This run uses the IHP SG13G2 PDK with a modified .lib file. The gates' delay, capacitance and power values were changed, so the results differ from those of the original IHP SG13G2. The other PDK files (.lef, .gds, wire RC) are unchanged.

File: src/rtl/wb_pkg.sv
// Shared definitions for the writeback stage: load-type encodings and the
// hard-wired zero register index.
package wb_pkg;

   typedef enum logic [2:0] {
      LD_NONE = 3'd0,
      LB      = 3'd1,
      LBU     = 3'd2,
      LH      = 3'd3,
      LHU     = 3'd4,
      LW      = 3'd5
   } ld_type_e;

   localparam logic [4:0] R0 = 5'd0;

endpackage

File: src/rtl/load_align.sv
// Combinational load extractor for the writeback stage.
// Ports:
//   ld_type_i    - load type (wb_pkg::ld_type_e encoding)
//   addr_lo_i    - byte address bits [1:0]
//   alu_i        - ALU result, selected for non-loads
//   mem_i        - raw little-endian memory word
//   data_o       - extended load data or ALU result
//   misaligned_o - halfword/word access not on its natural boundary
module load_align
   import wb_pkg::*;
(
   input  logic [2:0]  ld_type_i,
   input  logic [1:0]  addr_lo_i,
   input  logic [31:0] alu_i,
   input  logic [31:0] mem_i,
   output logic [31:0] data_o,
   output logic        misaligned_o
);

   logic [7:0]  byte_sel;
   logic [15:0] half_sel;

   always_comb begin
      unique case (addr_lo_i)
         2'd0:    byte_sel = mem_i[7:0];
         2'd1:    byte_sel = mem_i[15:8];
         2'd2:    byte_sel = mem_i[23:16];
         default: byte_sel = mem_i[31:24];
      endcase
      // Halfword select ignores addr_lo[0]; misalignment is flagged separately.
      half_sel = addr_lo_i[1] ? mem_i[31:16] : mem_i[15:0];
   end

   always_comb begin
      data_o       = alu_i;
      misaligned_o = 1'b0;
      case (ld_type_i)
         LB:  data_o = {{24{byte_sel[7]}}, byte_sel};
         LBU: data_o = {24'd0, byte_sel};
         LH: begin
            data_o       = {{16{half_sel[15]}}, half_sel};
            misaligned_o = addr_lo_i[0];
         end
         LHU: begin
            data_o       = {16'd0, half_sel};
            misaligned_o = addr_lo_i[0];
         end
         LW: begin
            data_o       = mem_i;
            misaligned_o = (addr_lo_i != 2'd0);
         end
         // LD_NONE and unused encodings pass the ALU result.
         default: data_o = alu_i;
      endcase
   end

endmodule

File: src/rtl/writeback_stage.sv
// MEM/WB pipeline stage: latches the instruction leaving memory, extracts
// load data, drives the register file write port, bypasses the pending write
// to decode, counts retired instructions and flags misaligned loads.
// Ports:
//   Clk, Clr             - clock, asynchronous active-high reset
//   m_*                  - instruction presented by the memory stage
//   stall, flush         - hold the WB register / load a bubble
//   err_clr              - clear the sticky misalign flag
//   RD, dataRD, RW       - register file write port
//   RS, RT, rf_RS, rf_RT - decode read selects and raw register file data
//   byp_RS, byp_RT       - bypassed read data for decode
//   retired              - retired-instruction count
//   err_misalign         - sticky misaligned-load flag
module writeback_stage
   import wb_pkg::*;
#(
   parameter int unsigned CNT_W = 32
) (
   input  logic             Clk,
   input  logic             Clr,
   input  logic             m_valid,
   input  logic [4:0]       m_rd,
   input  logic             m_reg_write,
   input  logic [2:0]       m_ld_type,
   input  logic [1:0]       m_addr_lo,
   input  logic [31:0]      m_alu,
   input  logic [31:0]      m_mem,
   input  logic             stall,
   input  logic             flush,
   input  logic             err_clr,
   output logic [4:0]       RD,
   output logic [31:0]      dataRD,
   output logic             RW,
   input  logic [4:0]       RS,
   input  logic [4:0]       RT,
   input  logic [31:0]      rf_RS,
   input  logic [31:0]      rf_RT,
   output logic [31:0]      byp_RS,
   output logic [31:0]      byp_RT,
   output logic [CNT_W-1:0] retired,
   output logic             err_misalign
);

   logic             valid_q, valid_d;
   logic [4:0]       rd_q, rd_d;
   logic             reg_write_q, reg_write_d;
   logic [2:0]       ld_type_q, ld_type_d;
   logic [1:0]       addr_lo_q, addr_lo_d;
   logic [31:0]      alu_q, alu_d;
   logic [31:0]      mem_q, mem_d;
   logic [CNT_W-1:0] retired_q, retired_d;
   logic             err_q, err_d;

   logic [31:0] ext_data;
   logic        misaligned;
   logic        retire;

   load_align u_load_align (
      .ld_type_i    (ld_type_q),
      .addr_lo_i    (addr_lo_q),
      .alu_i        (alu_q),
      .mem_i        (mem_q),
      .data_o       (ext_data),
      .misaligned_o (misaligned)
   );

   // WB register next state: flush beats stall.
   always_comb begin
      valid_d     = valid_q;
      rd_d        = rd_q;
      reg_write_d = reg_write_q;
      ld_type_d   = ld_type_q;
      addr_lo_d   = addr_lo_q;
      alu_d       = alu_q;
      mem_d       = mem_q;
      if (flush) begin
         valid_d = 1'b0;
      end else if (!stall) begin
         valid_d     = m_valid;
         rd_d        = m_rd;
         reg_write_d = m_reg_write;
         ld_type_d   = m_ld_type;
         addr_lo_d   = m_addr_lo;
         alu_d       = m_alu;
         mem_d       = m_mem;
      end
   end

   assign retire = valid_q & ~stall;

   always_comb begin
      retired_d = retired_q + CNT_W'(retire);
      err_d     = err_q;
      // A new misaligned retirement wins over a same-edge clear.
      if (retire && misaligned) begin
         err_d = 1'b1;
      end else if (err_clr) begin
         err_d = 1'b0;
      end
   end

   // All fields reset so RD/dataRD read zero while in reset.
   always_ff @(posedge Clk or posedge Clr) begin
      if (Clr) begin
         valid_q     <= 1'b0;
         rd_q        <= R0;
         reg_write_q <= 1'b0;
         ld_type_q   <= LD_NONE;
         addr_lo_q   <= 2'd0;
         alu_q       <= 32'd0;
         mem_q       <= 32'd0;
         retired_q   <= '0;
         err_q       <= 1'b0;
      end else begin
         valid_q     <= valid_d;
         rd_q        <= rd_d;
         reg_write_q <= reg_write_d;
         ld_type_q   <= ld_type_d;
         addr_lo_q   <= addr_lo_d;
         alu_q       <= alu_d;
         mem_q       <= mem_d;
         retired_q   <= retired_d;
         err_q       <= err_d;
      end
   end

   assign RD           = rd_q;
   assign dataRD       = ext_data;
   assign RW           = retire & reg_write_q & (rd_q != R0) & ~misaligned;
   assign byp_RS       = (RW && (RS == rd_q)) ? ext_data : rf_RS;
   assign byp_RT       = (RW && (RT == rd_q)) ? ext_data : rf_RT;
   assign retired      = retired_q;
   assign err_misalign = err_q;

endmodule

File: config.mk
export PLATFORM = ihp-sg13g2
export DESIGN_NAME = writeback_stage
export DESIGN_NICKNAME = d
export VERILOG_FILES = /design/src/rtl/wb_pkg.sv /design/src/rtl/load_align.sv /design/src/rtl/writeback_stage.sv
export SDC_FILE = /design/constraint.sdc
export NUM_CORES = 1
export LEC_CHECK = 0
export BUFFER_PORTS_ARGS = -buffer_cell sg13g2_buf_2
export CAP_MARGIN = 30
export CORE_AREA = 18 18 174 177
export CTS_CLUSTER_SIZE = 4
export DETAILED_ROUTE_END_ITERATION = 8
export DIE_AREA = 0 0 192 195
export LIB_FILES = /design/modified/sg13g2_stdcell_typ_1p20V_25C.lib
export PLACE_DENSITY = 0.82
export SYNTH_ARGS = -nofsm -noshare
export SYNTH_HDL_FRONTEND = slang
export SYNTH_HIERARCHICAL = 1
export SYNTH_SLANG_ARGS = --single-unit
File: constraint.sdc
create_clock -name Clk -period 4.7 [get_ports Clk]
set_clock_uncertainty 0.15 [all_clocks]
set_input_delay 0.94 -clock Clk [delete_from_list [all_inputs] [get_ports Clk]]
set_output_delay 0.94 -clock Clk [all_outputs]
set_load 0.01 [all_outputs]
File: ihp-sg13g2_excerpts/config.mk
# From ihp-sg13g2/config.mk (excerpt)
# The design's config.mk overrides what is set with ?=.
export DONT_USE_CELLS += \
sg13g2_lgcp_1 \
sg13g2_sighold \
sg13g2_slgcp_1 \
sg13g2_dfrbp_2
export CORE_MARGIN ?= 17.5
export PLACE_DENSITY ?= 0.65
export MIN_ROUTING_LAYER    ?= Metal2
export MAX_ROUTING_LAYER    ?= Metal5
File: ihp-sg13g2_excerpts/tech.lef
# From ihp-sg13g2/lef/sg13g2_tech.lef (excerpt)
LAYER Metal1
  TYPE ROUTING ;
  DIRECTION HORIZONTAL ;
  PITCH 0.42 ;
  WIDTH 0.16 ;
END Metal1
LAYER Metal2
  TYPE ROUTING ;
  DIRECTION VERTICAL ;
  PITCH 0.48 ;
  WIDTH 0.20 ;
END Metal2
LAYER Metal3
  TYPE ROUTING ;
  DIRECTION HORIZONTAL ;
  PITCH 0.42 ;
  WIDTH 0.20 ;
END Metal3
LAYER Metal4
  TYPE ROUTING ;
  DIRECTION VERTICAL ;
  PITCH 0.48 ;
  WIDTH 0.20 ;
END Metal4
LAYER Metal5
  TYPE ROUTING ;
  DIRECTION HORIZONTAL ;
  PITCH 0.42 ;
  WIDTH 0.20 ;
END Metal5
# From ihp-sg13g2/lef/sg13g2_stdcell.lef (excerpt)
SITE CoreSite
  CLASS CORE ;
  SIZE 0.48 BY 3.78 ;
END CoreSite
File: ihp-sg13g2_excerpts/setRC.tcl
# From ihp-sg13g2/setRC.tcl (excerpt)
# kohm/um and pF/um, for estimates until the routed wires are extracted.
set_layer_rc -layer Metal2 -resistance 2.53519E-03 -capacitance 1.69121E-04
set_layer_rc -layer Metal3 -resistance 1.54329E-03 -capacitance 1.82832E-04
set_layer_rc -layer Metal4 -resistance 6.31424E-04 -capacitance 1.66454E-04
set_layer_rc -layer Metal5 -resistance 6.84051E-04 -capacitance 8.57431E-05
set_wire_rc -signal -resistance 2.07259E-03 -capacitance 1.73072E-04
set_wire_rc -clock -resistance 2.48603E-03 -capacitance 1.44812E-04
File: ihp-sg13g2_excerpts/modified/cells.lib
/* modified .lib (not the original values) */
/* An excerpt, not the whole library; the values are the modified ones that the flow read. It holds,
   for a selection of cell families, the type with the most instances after synthesis of the first
   run. It also covers part of the worst setup path after synthesis of the first run. Delay tables
   are given for some arcs of that path, cut to the rows and columns near its slews and loads. Of an
   arc's conditions, only those that set its delay on the path are kept. Further tables are
   examples, with their first few index points only. Other cells, attributes and tables are omitted.
   */
/* /design/modified/sg13g2_stdcell_typ_1p20V_25C.lib (modified) */
library (sg13g2_stdcell_typ_1p20V_25C) {
  delay_model : table_lookup;
  capacitive_load_unit (1,pf);
  leakage_power_unit : "1pW";
  time_unit : "1ns";
  voltage_unit : "1V";
  nom_voltage : 1.2;
  power_lut_template (POWER_7x7ds1) {
    variable_1 : input_transition_time;
    variable_2 : total_output_net_capacitance;
  }
  lu_table_template (TIMING_DELAY_7x7ds1) {
    variable_1 : input_net_transition;
    variable_2 : total_output_net_capacitance;
  }
  power_lut_template (passive_POWER_7x1ds1) {
    variable_1 : input_transition_time;
  }
  cell (sg13g2_a22oi_1) {
    area : 10.8486;
    cell_leakage_power : 94.4282;
    pin (Y) {
      direction : "output";
      function : "!((A1*A2)+(B1*B2))";
      timing () {
        related_pin : "A1";
        timing_sense : negative_unate;
        timing_type : combinational;
        cell_rise (TIMING_DELAY_7x7ds1) {
          index_1 ("0.0186, 0.0966, 0.174");
          index_2 ("0.001, 0.0234, 0.039");
          values ( \
            "0.0448825, 0.154006, 0.228865", \
            "0.0680832, 0.18165, 0.256819", \
            "0.0818799, 0.204661, 0.280501" \
          );
        }
      }
      internal_power () {
        related_pin : "B2";
        rise_power (POWER_7x7ds1) {
          index_1 ("0.0186, 0.0966");
          index_2 ("0.001, 0.0234, 0.039");
          values ( \
            "0.00287331, 0.00314463, 0.00313153", \
            "0.00257927, 0.00289356, 0.00296064" \
          );
        }
      }
    }
    pin (A1) {
      direction : "input";
      capacitance : 0.00360019;
    }
    pin (A2) {
      direction : "input";
      capacitance : 0.003591;
    }
    pin (B1) {
      direction : "input";
      capacitance : 0.00352393;
    }
    pin (B2) {
      direction : "input";
      capacitance : 0.00349785;
    }
  }
  cell (sg13g2_and2_1) {
    area : 9.072;
    cell_leakage_power : 64.6767;
    pin (X) {
      direction : "output";
      function : "(A*B)";
      timing () {
        related_pin : "A";
        timing_sense : positive_unate;
        timing_type : combinational;
        cell_rise (TIMING_DELAY_7x7ds1) {
          index_1 ("0.0186, 0.0966, 0.174");
          index_2 ("0.001, 0.0234");
          values ( \
            "0.100772, 0.205325", \
            "0.149701, 0.255732", \
            "0.181809, 0.289096" \
          );
        }
      }
    }
    pin (A) {
      direction : "input";
      capacitance : 0.00221203;
    }
    pin (B) {
      direction : "input";
      capacitance : 0.00220642;
    }
  }
  cell (sg13g2_buf_16) {
    area : 45.36;
    pin (X) {
      direction : "output";
      function : "A";
      timing () {
        related_pin : "A";
        timing_sense : positive_unate;
        timing_type : combinational;
        cell_rise (TIMING_DELAY_7x7ds1) {
          index_1 ("0.0186, 0.0966");
          index_2 ("0.001, 0.3744, 0.624");
          values ( \
            "0.0861932, 0.200111, 0.267965", \
            "0.144159, 0.259915, 0.327626" \
          );
        }
      }
    }
    pin (A) {
      direction : "input";
      capacitance : 0.0180729;
    }
  }
  cell (sg13g2_buf_2) {
    area : 9.072;
    cell_leakage_power : 74.4334;
    pin (X) {
      direction : "output";
      function : "A";
    }
    pin (A) {
      direction : "input";
      capacitance : 0.00277642;
    }
  }
  cell (sg13g2_buf_8) {
    area : 23.5872;
    pin (X) {
      direction : "output";
      function : "A";
      timing () {
        related_pin : "A";
        timing_sense : positive_unate;
        timing_type : combinational;
        cell_rise (TIMING_DELAY_7x7ds1) {
          index_1 ("0.0186, 0.0966, 0.174");
          index_2 ("0.001, 0.1872, 0.312");
          values ( \
            "0.0860404, 0.198215, 0.26577", \
            "0.144265, 0.25825, 0.325576", \
            "0.182145, 0.299154, 0.366335" \
          );
        }
      }
    }
    pin (A) {
      direction : "input";
      capacitance : 0.00907973;
    }
  }
  cell (sg13g2_dfrbpq_1) {
    area : 48.9888;
    cell_leakage_power : 413.518;
    pin (Q) {
      direction : "output";
      function : "IQ";
      timing () {
        related_pin : "CLK";
        timing_sense : non_unate;
        timing_type : rising_edge;
        cell_rise (TIMING_DELAY_7x7ds1) {
          index_1 ("0.0186, 0.0966");
          index_2 ("0.001, 0.0234");
          values ( \
            "0.226652, 0.321256", \
            "0.28113, 0.376568" \
          );
        }
      }
    }
    pin (CLK) {
      direction : "input";
      capacitance : 0.00252041;
      internal_power () {
        rise_power (passive_POWER_7x1ds1) {
          index_1 ("0.0186, 0.0966, 0.174");
          values ( \
            "0.00850604, 0.00820859, 0.00822891" \
          );
        }
      }
    }
    pin (D) {
      direction : "input";
      capacitance : 0.00129185;
    }
    pin (RESET_B) {
      direction : "input";
      capacitance : 0.00462886;
    }
    ff (IQ,IQN) {
      clear : "RESET_B'";
      clocked_on : "CLK";
      next_state : "D";
    }
  }
  cell (sg13g2_inv_1) {
    area : 5.4432;
    cell_leakage_power : 30.2415;
    pin (Y) {
      direction : "output";
      function : "!(A)";
      timing () {
        related_pin : "A";
        timing_sense : negative_unate;
        timing_type : combinational;
        cell_rise (TIMING_DELAY_7x7ds1) {
          index_1 ("0.0186, 0.0966, 0.174");
          index_2 ("0.001, 0.0234, 0.039");
          values ( \
            "0.0250889, 0.103574, 0.156327", \
            "0.0485967, 0.155402, 0.210257", \
            "0.0603403, 0.196457, 0.257709" \
          );
        }
      }
    }
    pin (A) {
      direction : "input";
      capacitance : 0.00301082;
    }
  }
  cell (sg13g2_mux2_1) {
    area : 18.144;
    cell_leakage_power : 113.316;
    pin (X) {
      direction : "output";
      function : "(!S*A0)+(S*A1)";
      timing () {
        related_pin : "S";
        timing_sense : negative_unate;
        timing_type : combinational;
        when : "(A0 * !A1)";
        cell_fall (TIMING_DELAY_7x7ds1) {
          index_1 ("0.0186, 0.0966");
          index_2 ("0.001, 0.0234, 0.039");
          values ( \
            "0.128905, 0.190356, 0.223954", \
            "0.159953, 0.221337, 0.255049" \
          );
        }
      }
      internal_power () {
        related_pin : "S";
        rise_power (POWER_7x7ds1) {
          index_1 ("0.0186, 0.0966");
          index_2 ("0.001, 0.0234");
          values ( \
            "0.008986, 0.0093628", \
            "0.00889558, 0.00925326" \
          );
        }
      }
    }
    pin (A0) {
      direction : "input";
      capacitance : 0.00247469;
    }
    pin (A1) {
      direction : "input";
      capacitance : 0.0025673;
    }
    pin (S) {
      direction : "input";
      capacitance : 0.00449478;
    }
  }
  cell (sg13g2_nand2_1) {
    area : 7.2576;
    cell_leakage_power : 40.6228;
    pin (Y) {
      direction : "output";
      function : "!(A*B)";
    }
    pin (A) {
      direction : "input";
      capacitance : 0.00277049;
    }
    pin (B) {
      direction : "input";
      capacitance : 0.002859;
    }
  }
  cell (sg13g2_nand3b_1) {
    area : 12.7008;
    pin (Y) {
      direction : "output";
      function : "!(!A_N*B*C)";
      timing () {
        related_pin : "B";
        timing_sense : negative_unate;
        timing_type : combinational;
        cell_fall (TIMING_DELAY_7x7ds1) {
          index_1 ("0.0186, 0.0966, 0.174");
          index_2 ("0.001, 0.0234");
          values ( \
            "0.050046, 0.171254", \
            "0.0721148, 0.201086", \
            "0.0872342, 0.228766" \
          );
        }
      }
    }
    pin (A_N) {
      direction : "input";
      capacitance : 0.00213366;
    }
    pin (B) {
      direction : "input";
      capacitance : 0.00285417;
    }
    pin (C) {
      direction : "input";
      capacitance : 0.00287025;
    }
  }
  cell (sg13g2_nor2_1) {
    area : 7.2576;
    cell_leakage_power : 51.4126;
    pin (Y) {
      direction : "output";
      function : "!(A+B)";
    }
    pin (A) {
      direction : "input";
      capacitance : 0.00255417;
    }
    pin (B) {
      direction : "input";
      capacitance : 0.00245201;
    }
  }
  cell (sg13g2_nor2b_2) {
    area : 12.7008;
    pin (Y) {
      direction : "output";
      function : "!(A+!B_N)";
      timing () {
        related_pin : "A";
        timing_sense : negative_unate;
        timing_type : combinational;
        cell_rise (TIMING_DELAY_7x7ds1) {
          index_1 ("0.0186, 0.0966");
          index_2 ("0.001, 0.0468, 0.078");
          values ( \
            "0.0325652, 0.176933, 0.272518", \
            "0.0543836, 0.214378, 0.31011" \
          );
        }
      }
    }
    pin (A) {
      direction : "input";
      capacitance : 0.00476419;
    }
    pin (B_N) {
      direction : "input";
      capacitance : 0.00225159;
    }
  }
  cell (sg13g2_nor4_2) {
    area : 21.7728;
    pin (Y) {
      direction : "output";
      function : "!(A+B+C+D)";
      timing () {
        related_pin : "B";
        timing_sense : negative_unate;
        timing_type : combinational;
        cell_rise (TIMING_DELAY_7x7ds1) {
          index_1 ("0.0966, 0.174");
          index_2 ("0.001, 0.0468, 0.078");
          values ( \
            "0.139678, 0.432382, 0.628358", \
            "0.157181, 0.454891, 0.651281" \
          );
        }
      }
    }
    pin (A) {
      direction : "input";
      capacitance : 0.00483746;
    }
    pin (B) {
      direction : "input";
      capacitance : 0.00480241;
    }
    pin (C) {
      direction : "input";
      capacitance : 0.00476453;
    }
    pin (D) {
      direction : "input";
      capacitance : 0.00464853;
    }
  }
  cell (sg13g2_o21ai_1) {
    area : 9.072;
    cell_leakage_power : 74.7176;
    pin (Y) {
      direction : "output";
      function : "!((A1+A2)*B1)";
      timing () {
        related_pin : "A1";
        timing_sense : negative_unate;
        timing_type : combinational;
        cell_rise (TIMING_DELAY_7x7ds1) {
          index_1 ("0.0186, 0.0966, 0.174");
          index_2 ("0.001, 0.0234, 0.039");
          values ( \
            "0.0975886, 0.326495, 0.483237", \
            "0.139209, 0.373807, 0.530961", \
            "0.166271, 0.414297, 0.572027" \
          );
        }
      }
    }
    pin (A1) {
      direction : "input";
      capacitance : 0.00262981;
    }
    pin (A2) {
      direction : "input";
      capacitance : 0.00260567;
    }
    pin (B1) {
      direction : "input";
      capacitance : 0.00250351;
    }
  }
  cell (sg13g2_or4_1) {
    area : 14.5152;
    cell_leakage_power : 95.5639;
    pin (X) {
      direction : "output";
      function : "(A+B+C+D)";
      timing () {
        related_pin : "A";
        timing_sense : positive_unate;
        timing_type : combinational;
        cell_rise (TIMING_DELAY_7x7ds1) {
          index_1 ("0.0186, 0.0966, 0.174");
          index_2 ("0.001, 0.0234, 0.039");
          values ( \
            "0.0817355, 0.166001, 0.219465", \
            "0.133862, 0.217943, 0.271425", \
            "0.169883, 0.255458, 0.308745" \
          );
        }
      }
    }
    pin (A) {
      direction : "input";
      capacitance : 0.00307954;
    }
    pin (B) {
      direction : "input";
      capacitance : 0.00297161;
    }
    pin (C) {
      direction : "input";
      capacitance : 0.00293262;
    }
    pin (D) {
      direction : "input";
      capacitance : 0.00283493;
    }
  }
  cell (sg13g2_xnor2_1) {
    area : 14.5152;
    cell_leakage_power : 140.232;
    pin (Y) {
      direction : "output";
      function : "!(A^B)";
      timing () {
        related_pin : "A";
        timing_sense : non_unate;
        timing_type : combinational;
        cell_rise (TIMING_DELAY_7x7ds1) {
          index_1 ("0.0186, 0.0966, 0.174");
          index_2 ("0.001, 0.0234");
          values ( \
            "0.0478686, 0.164045", \
            "0.0721053, 0.192353", \
            "0.0871615, 0.216803" \
          );
        }
      }
    }
    pin (A) {
      direction : "input";
      capacitance : 0.00601532;
    }
    pin (B) {
      direction : "input";
      capacitance : 0.00544449;
    }
  }
}
Results with the modified .lib:
# Cells and area after synthesis of the first run, for the excerpt's cell types
# synth_cells_by_type
cell_type,n,total_area_um2
mux2_1,140,2540.2
dfrbpq_1,109,5339.8
a22oi_1,44,477.3
nand2_1,38,275.8
nor2_1,29,210.5
xnor2_1,28,406.4
inv_1,19,103.4
buf_2,16,145.2
buf_8,11,259.5
and2_1,9,81.6
buf_16,6,272.2
nor4_2,6,130.6
o21ai_1,6,54.4
nor2b_2,4,50.8
nand3b_1,3,38.1
or4_1,2,29.0
other types (19),153,1694.6
all cells,623,12109.5

# Worst setup path after synthesis of the first run, arc by arc
# Ideal clock, no wire load.
# synth_launch
path_kind,input to output
port_arrival_ns,0.9400
# synth_path_arcs
cell_type,pins,edge_in_out,input_slew_ns,load_cap_pF,cell_delay_ns,out_arrival_ns
nor2b_2,A to Y,fall to rise,0.0000,0.0092,0.0526,0.9926
buf_8,A to X,rise to rise,0.0605,0.0232,0.1308,1.1234
nand3b_1,B to Y,rise to fall,0.0415,0.0120,0.1173,1.2407
nor4_2,B to Y,fall to rise,0.1118,0.0092,0.1959,1.4366
buf_8,A to X,rise to rise,0.1511,0.0642,0.2104,1.6470
buf_16,A to X,rise to rise,0.0768,0.0454,0.1432,1.7902
mux2_1,S to X,rise to fall,0.0428,0.0100,0.1632,1.9534
# synth_capture
arrival_ns,1.9534
required_ns,3.6100
slack_ns,1.6566

Results with the modified .lib:
==> metrics.cfg, run 1 <==
[synthesis]
synth_seq_cells=109
yosysSeqAreaShare_pct=44.1
yosysTopAreaCellShare_pct=44.1
synthFlopType=dfrbpq_1
synth_comb_area_leader=multiplexers
synthCells=623
post_synth_and_or_nand_nor_area_fraction_pct=12.8
synth_area_per_cell_um2=19.4
synthXorXnorAreaFrac_pct=5.27
yosys_warnings=4
syn_nets=778
synthMuxAreaShare_pct=22.0
ys_types=35
synth_compound_gate_area_share_pct=8.14
syn_area_um2=12100
synth.area.top_cells=dfrbpq_1, mux2_1, a22oi_1
yosysTopAreaCell=dfrbpq_1

[run_status]
status=finished with violations
violations=fanout limit

[clock_network]
cts_made_buffers=17
cts_tree=built
path_clk_slew_ns=0.05
h-tree-depth=4
root_buffer=buf_8
cts_buffer_depth=2
clk_latency_ns=0.50
cts_num_sinks=109
ctsResizeCount=0
holdBufCountCts=0
cts_setup_buffers=0

[drt]
metal3_length_um=14900
wl_um=30800
avgViaCountPerCell=5.96
drcViolationCount=0
route.metal4.wl_um=858
firstDrtPassIters=4
drt-metal2-wl_um=15100
drt_iter0_drc=311
antenna_left=0
dr_total_vias=5695
wl_per_cell_um=32.2

[timing]
setup_viol=0
max_freq_mhz=244
hold_viol=0
rsz0062_at_grt=no
slew_violations=0
min_period_over_period_pct=87.2
fin_setup_tns_ns=0
drv_fanout=1
worstMarginPinSlew_ns=0.521
relSlewSlack_pct=79.2
finalCriticalPeriod_ns=4.10

[worst_setup_path]
required_ns=3.61
crit_arrival_ns=3.01
worstSetupEndpointType=primary output
path_max_fanout=8
critical_path_class=flip-flop to primary output
start_kind=flip-flop
crit_path_top_delay_cell=buf_1
crit_path_cell_trace=buf_1, nor2b_2, a22oi_1, inv_1, a22oi_1, inv_1, nand3b_1, nor4_2, buf_1, mux2_1, buf_2
reg2reg_slack_ns=2.36
slowest_delay_ns=0.51
reg2reg_depth=7

[layout]
drive_above_1_share_pct=34.1
syn_to_final_growth_pct=25.5
num_antenna_cells=0
final_cell_area_um2=15200
final_net_count=1110

[power_and_ir_drop]
p_per_area_nw_per_um2=153
power_mw=2.32
peakVddDrop_v=0.00253
p_leak_nw=332

[grt]
grt_pass1_wl_um=44800
grt_max_degree=17
grt_pass1_vias=5885
antenna_found_initial=0
grt_overflow=0
grt_usage_pct=10.6

[placement]
gp_congestion=0.600
place_hpwl_um=26100
placed_cell_area_um2=14400
io_buffers=289

[floorplanning]
die_area_um2=37400
die_h_um=195
pin_count=290
core_um2=24100
start_util_pct=50.2
taps=0
die_w_um=192
rows=41

[hold_path]
holdPathStages=1
hold_path_class=flip-flop to flip-flop

[flow_run]
maxCapViolations=0

## report_power, final
part	total (mW)	internal [mW]	switching [mW]
registers	1.12	1.05	0.0721
clock network	0.673	0.422	0.251
logic	0.527	0.239	0.288
total	2.32	1.71	0.611
## flip-flops by register name (all words and copies together) (netlist names)
| register | flops |
|---|---|
| valid_q | 1 |
| addr_lo_q | 2 |
| err_misalign | 1 |
| mem_q | 32 |
| alu_q | 32 |
| RD | 5 |
| reg_write_q | 1 |
| retired | 32 |
| ld_type_q | 3 |
## worst max-delay path: cells and delay by family, from the launching register on
family / cells / cell delay [ns]
compound gates: 2 / 0.16
flops: 1 / 0.27
simple gates: 3 / 0.85
mux: 1 / 0.22
buf+inv: 5 / 1.01
## path summary, 6_finish.rpt
check,to,startpoint
worst max register to register,retired[26],retired[2]
max in group asynchronous,mem_q[9],Clr
worst min register to register,retired[31],retired[31]
worst max-delay path,byp_RS[9],ld_type_q[1]
min in group asynchronous,mem_q[31],Clr
worst min-delay path,retired[31],retired[31]
## per-stage QoR
step | hold WS [ns] | util, % | instances | worst slack (ns)
finish | 0.231 | 63.0 | 956 | 0.603
global route | 0.250 | 63.0 | 956 | 0.299
CTS | 0.237 | 63.0 | 956 | 0.522
detailed placement | 0.215 | 59.8 | 936 | 0.749
global placement | 0.212 | 59.8 | 936 | 0.779
floorplan | 0.191 | - | 623 | 1.07
## cells in the mapped netlist (15+ instances only)
library cell / instances
a22oi_1: 44
xor2_1: 16
xnor2_1: 28
inv_1: 19
nand2_1: 38
dfrbpq_1: 109
a21oi_1: 21
nand3_1: 21
a21o_1: 15
mux2_1: 140
nor2_1: 29
buf_2: 16
## routing by layer
metal	GRT usage (%)	share of wire, %	vias to the layer above
Metal4	0	2.8	2
Metal3	17.9	48	146
Metal2	25.1	49	2571
Metal5	0	0.042	-
Metal1	-	-	2976
## placed cells by master, fill, tap and decap left out, types with 9 or more instances in the layout
cell type,Yosys,final
a21o_1,15,15
a21oi_1,21,21
a22oi_1,44,44
and2_1,9,9
buf_1,7,71
buf_16,6,16
buf_2,16,292
dfrbpq_1,109,109
inv_1,19,19
mux2_1,140,140
nand2_1,38,38
nand2b_1,12,12
nand3_1,21,21
nand4_1,9,9
nor2_1,29,29
nor2b_1,13,13
nor3_1,13,13
xnor2_1,28,28
xor2_1,16,16
## layout make-up
type / count / area, um^2
Fill cell: 1190 / 8910
Multi-Input combinational cell: 447 / 5830
Sequential cell: 109 / 5340
Timing Repair Buffer: 360 / 3140
Clock buffer: 20 / 777
Inverter: 20 / 111
## logic make-up after synthesis
logic type      after synthesis
compound gates               91
mux                         145
simple gates                167
buf+inv                      67
xor+xnor                     44
flops                       109
(Power assumes the default switching activity.)
==> run 2: changes to the inputs <==
Settings changed: CORE_AREA 18 18 174 177 to 18 18 220 223, DIE_AREA 0 0 192 195 to 0 0 238 241, MAX_ROUTING_LAYER from default to Metal4, PLACE_DENSITY 0.82 to 0.53.
Results with the modified .lib:
==> run 2 against run 1 <==
Net effect:
- fmax is 2.5% higher
- critical endpoint is now byp_RS[14]
- highest routed layer is now Metal4
- routed wire length is 10% higher
- the flow still finishes with violations (fanout limit)
- sequential cell count stayed put
==> metrics.cfg, run 2 (synthesis results as in run 1) <==
[worst_setup_path]
critical_path_class=flip-flop to primary output
crit_path_cell_trace=nor2b_2, a22oi_1, inv_1, a22oi_1, inv_1, nand3b_1, nor4_2, buf_1, mux2_1, buf_2
cp_top_family=simple AND/OR/NAND/NOR gates
slowest_delay_ns=0.53
path_max_fanout=7
cp_num_buf_inv=4
start_kind=flip-flop
worstSetupEndpointType=primary output
crit_path_top_delay_cell=buf_1
required_ns=3.61
crit_arrival_ns=2.91

[power_and_ir_drop]
p_per_area_nw_per_um2=154
intPower_mw=1.71
p_leak_nw=787
switching_share_pct=27.3
peakVddDrop_v=0.00336
power.net_switching_uw=642
p_comb_share_pct=22.9
clkPwrFrac_pct=29.3
p_seq_share_pct=47.8

[floorplanning]
core_um2=40400
taps=0
die_h_um=241
die_area_um2=57400
die_w_um=238
start_util_pct=30.0
pin_count=290
rows=53

[timing]
setup_viol=0
min_period_over_period_pct=85.1
hold_viol=0
hold_slack_ns=0.233
drv_fanout=1
worstMarginPinSlew_ns=0.569
fin_setup_tns_ns=0
finalCriticalPeriod_ns=4.00
rsz0062_at_grt=no
setup_ws_ns=0.701
max_freq_mhz=250
slew_violations=0
relSlewSlack_pct=77.3

[clock_network]
ctsResizeCount=0
holdBufCountCts=0
h-tree-depth=4
root_buffer=buf_8
path_clk_slew_ns=0.05
cts_setup_buffers=0
cts_tree=built
cts_buffer_depth=2
cts_made_buffers=17
clk_latency_ns=0.51
cts_num_sinks=109

[layout]
fillers=2580
drive_above_1_share_pct=34.0
num_antenna_cells=0
final_cell_mix=buf_2, mux2_1, dfrbpq_1
multi_input_area_um2=5830
final_net_count=1113
fin_util_pct=37.7
mostFrequentLayoutCell=buf_2
regArea_um2=5340
syn_to_final_growth_pct=25.6

[grt]
grt_overflow=0
grt_max_degree=17
grt_pass1_wl_um=49100
grt_pass1_vias=6231
antenna_found_initial=0
grt_usage_pct=10.8

[hold_path]
hold_path_class=flip-flop to flip-flop

[placement]
io_buffers=289
gp_congestion=0.748
place_ws_ns=0.666
place_hpwl_um=28700

[run_status]
status=finished with violations
violations=fanout limit

[drt]
avgViaCountPerCell=5.89
drcViolationCount=0
dr_total_vias=5651
wl_um=34000
firstDrtPassIters=4
wl_per_cell_um=35.5
drt_iter0_drc=293
antenna_left=0

[flow_run]
maxCapViolations=0

run 2: stage by stage:
| stage | area (um^2) | cells | power, mW |
|---|---|---|---|
| 6_report | 15200 | 959 | 2.35 |
| 5_1_grt | 15200 | 959 | 2.47 |
| 4_1_cts | 15200 | 959 | 2.37 |
| 3_5_place_dp | 14400 | 939 | 1.68 |
| 3_3_place_gp | 14400 | 939 | 1.68 |
| 2_1_floorplan | 12100 | 623 | 1.45 |
run 2: power by group through the flow:
stage | clock [mW] | combinational [mW] | sequential [mW]
after floorplan | 0 | 0.332 | 1.12
after global placement | 0 | 0.541 | 1.14
after detailed placement | 0 | 0.543 | 1.14
after CTS | 0.703 | 0.545 | 1.13
after global routing | 0.734 | 0.598 | 1.14
final | 0.690 | 0.538 | 1.12
run 2: per-layer routing:
layer	global-route usage (%)	up-vias	wire length (um)
Metal5	-	-	0
Metal4	0.00761	0	505
Metal3	13.6	85	16600
Metal2	17.8	2584	16900
Metal1	-	2982	-
run 2: path summary, 6_finish.rpt:
path	startpoint	depth (start not counted)	slack (ns)	to
worst max-delay path	ld_type_q[1]	10	0.70	byp_RS[14]
worst min-delay path	retired[31]	1	0.23	retired[31]
worst max register to register	retired[4]	6	2.43	retired[26]
worst min register to register	retired[31]	1	0.23	retired[31]
max in group asynchronous	Clr	5	2.46	retired[11]
min in group asynchronous	Clr	2	0.70	reg_write_q
run 2: layout make-up:
| type | count | area share [%] |
|---|---|---|
| flip-flops and latches | 109 | 35.1 |
| inverters | 20 | 0.727 |
| clock buffers | 20 | 5.10 |
| multi-input cells | 447 | 38.3 |
| repair buffers | 363 | 20.8 |
==> run 3: changes to the inputs <==
Settings changed: CORE_AREA 18 18 220 223 to 18 18 193 196, DIE_AREA 0 0 238 241 to 0 0 211 214, PLACE_DENSITY 0.53 to 0.68.
Results with the modified .lib:
==> run 3 against run 2 <==
Net effect:
- the run still ends with fanout limit unresolved
- utilization increased by 12 points
- via count decreased by 0.21%
- sequential share of layout area about the same
- die area decreased by 21%
- count of clock-buffer cells in the layout unchanged
- final area about the same
- cell count increased by 0.10%
- fmax increased by 1.3%
- setup slack improved by 0.050 ns
- largest cell class unchanged
- largest power group unchanged
- highest routed layer unchanged
==> metrics.cfg, run 3 (synthesis results as in run 1) <==
[grt]
grt_usage_pct=12.3
grt_pass1_vias=5979
grt_pass1_wl_um=44400
grt_overflow=0
antenna_found_initial=0
grt_max_degree=17

[placement]
place_hpwl_um=26000
place_ws_ns=0.759
io_buffers=289
gp_congestion=0.773

[power_and_ir_drop]
switching_share_pct=26.5
p_comb_share_pct=22.8
peakVddDrop_v=0.00294
intPower_mw=1.71
p_leak_nw=503
clkPwrFrac_pct=29.1
power_mw=2.32
power.net_switching_uw=616
p_per_area_nw_per_um2=153
p_seq_share_pct=48.1

[clock_network]
holdBufCountCts=0
root_buffer=buf_8
cts_buffer_depth=2
h-tree-depth=4
cts_tree=built
clk_latency_ns=0.51
path_clk_slew_ns=0.05
cts_num_sinks=109
ctsResizeCount=0
cts_made_buffers=17
cts_setup_buffers=0

[worst_setup_path]
critical_path_class=flip-flop to primary output
path_max_fanout=8
required_ns=3.61
worstSetupEndpointType=primary output
crit_arrival_ns=2.86
reg2reg_slack_ns=2.45
start_kind=flip-flop

[drt]
dr_total_vias=5639
firstDrtPassIters=4
drcViolationCount=0
avgViaCountPerCell=5.87
antenna_left=0
wl_per_cell_um=31.9
wl_um=30600
drt_iter0_drc=219

[timing]
setup_viol=0
hold_viol=0
worstMarginPinSlew_ns=0.540
finalCriticalPeriod_ns=3.95
rsz0062_at_grt=no
min_period_over_period_pct=84.0
drv_fanout=1
setup_ws_ns=0.751
fin_setup_tns_ns=0
relSlewSlack_pct=78.5
max_freq_mhz=253
slew_violations=0

[run_status]
status=finished with violations
violations=fanout limit

[layout]
fillers=1762
final_cell_mix=buf_2, mux2_1, dfrbpq_1
drive_above_1_share_pct=34.1
num_antenna_cells=0
mostFrequentLayoutCell=buf_2
final_net_count=1114
fin_util_pct=50.1
syn_to_final_growth_pct=25.7

[floorplanning]
die_h_um=214
core_um2=30400
rows=46
die_area_um2=45200
die_w_um=211
start_util_pct=39.9
taps=0
pin_count=290

[flow_run]
maxCapViolations=0

[hold_path]
hold_path_class=flip-flop to flip-flop

run 3: changes by cell type in the layout (fill, tap and decap cells not counted), sizes merged:
cell	change
buf	+1
run 3: area by class of cell:
cell class	count	area [um^2]	area share (%)
multi-input combinational	447	5830	38.3
clock buffer	20	777	5.10
timing repair buffer	364	3170	20.8
inverter	20	111	0.727
sequential	109	5340	35.1
run 3: metal layers:
metal / track usage (%) / up-vias / routed length (um)
Metal1: - / 2982 / -
Metal2: 20.5 / 2562 / 14900
Metal3: 15.6 / 95 / 15200
Metal4: 0 / 0 / 572
Metal5: - / - / 0
run 3: power groups by stage:
stage | sequential [mW] | combinational [mW] | clock, mW
floorplan | 1.12 | 0.332 | 0
CTS | 1.12 | 0.534 | 0.689
finish | 1.12 | 0.530 | 0.676
global route | 1.13 | 0.583 | 0.721
global placement | 1.13 | 0.527 | 0
detailed placement | 1.13 | 0.531 | 0
run 3: final timing paths:
kind,depth (start not counted),endpoint,from
min reg2reg,2,valid_q,valid_q
min in group asynchronous,2,ld_type_q[2],Clr
max in group asynchronous,5,retired[15],Clr
max reg2reg,7,retired[30],retired[3]
max,10,byp_RS[21],ld_type_q[1]
min,2,valid_q,valid_q
run 3: critical path, cell delays in order (launching register included):
cell and delay, ns:
dfrbpq_1 0.36, nor2b_2 0.18, a22oi_1 0.09, inv_1 0.05, a22oi_1 0.08, inv_1 0.08, nand3b_1 0.21, nor4_2 0.52
buf_1 0.44, mux2_1 0.21, buf_2 0.14
run 3: metrics by stage:
| step | area (um^2) | instances | hold slack (ns) |
|---|---|---|---|
| after floorplan | 12100 | 623 | 0.191 |
| after global placement | 14400 | 940 | 0.209 |
| after detailed placement | 14400 | 940 | 0.209 |
| after CTS | 15200 | 960 | 0.230 |
| after global routing | 15200 | 960 | 0.260 |
| final | 15200 | 960 | 0.226 |
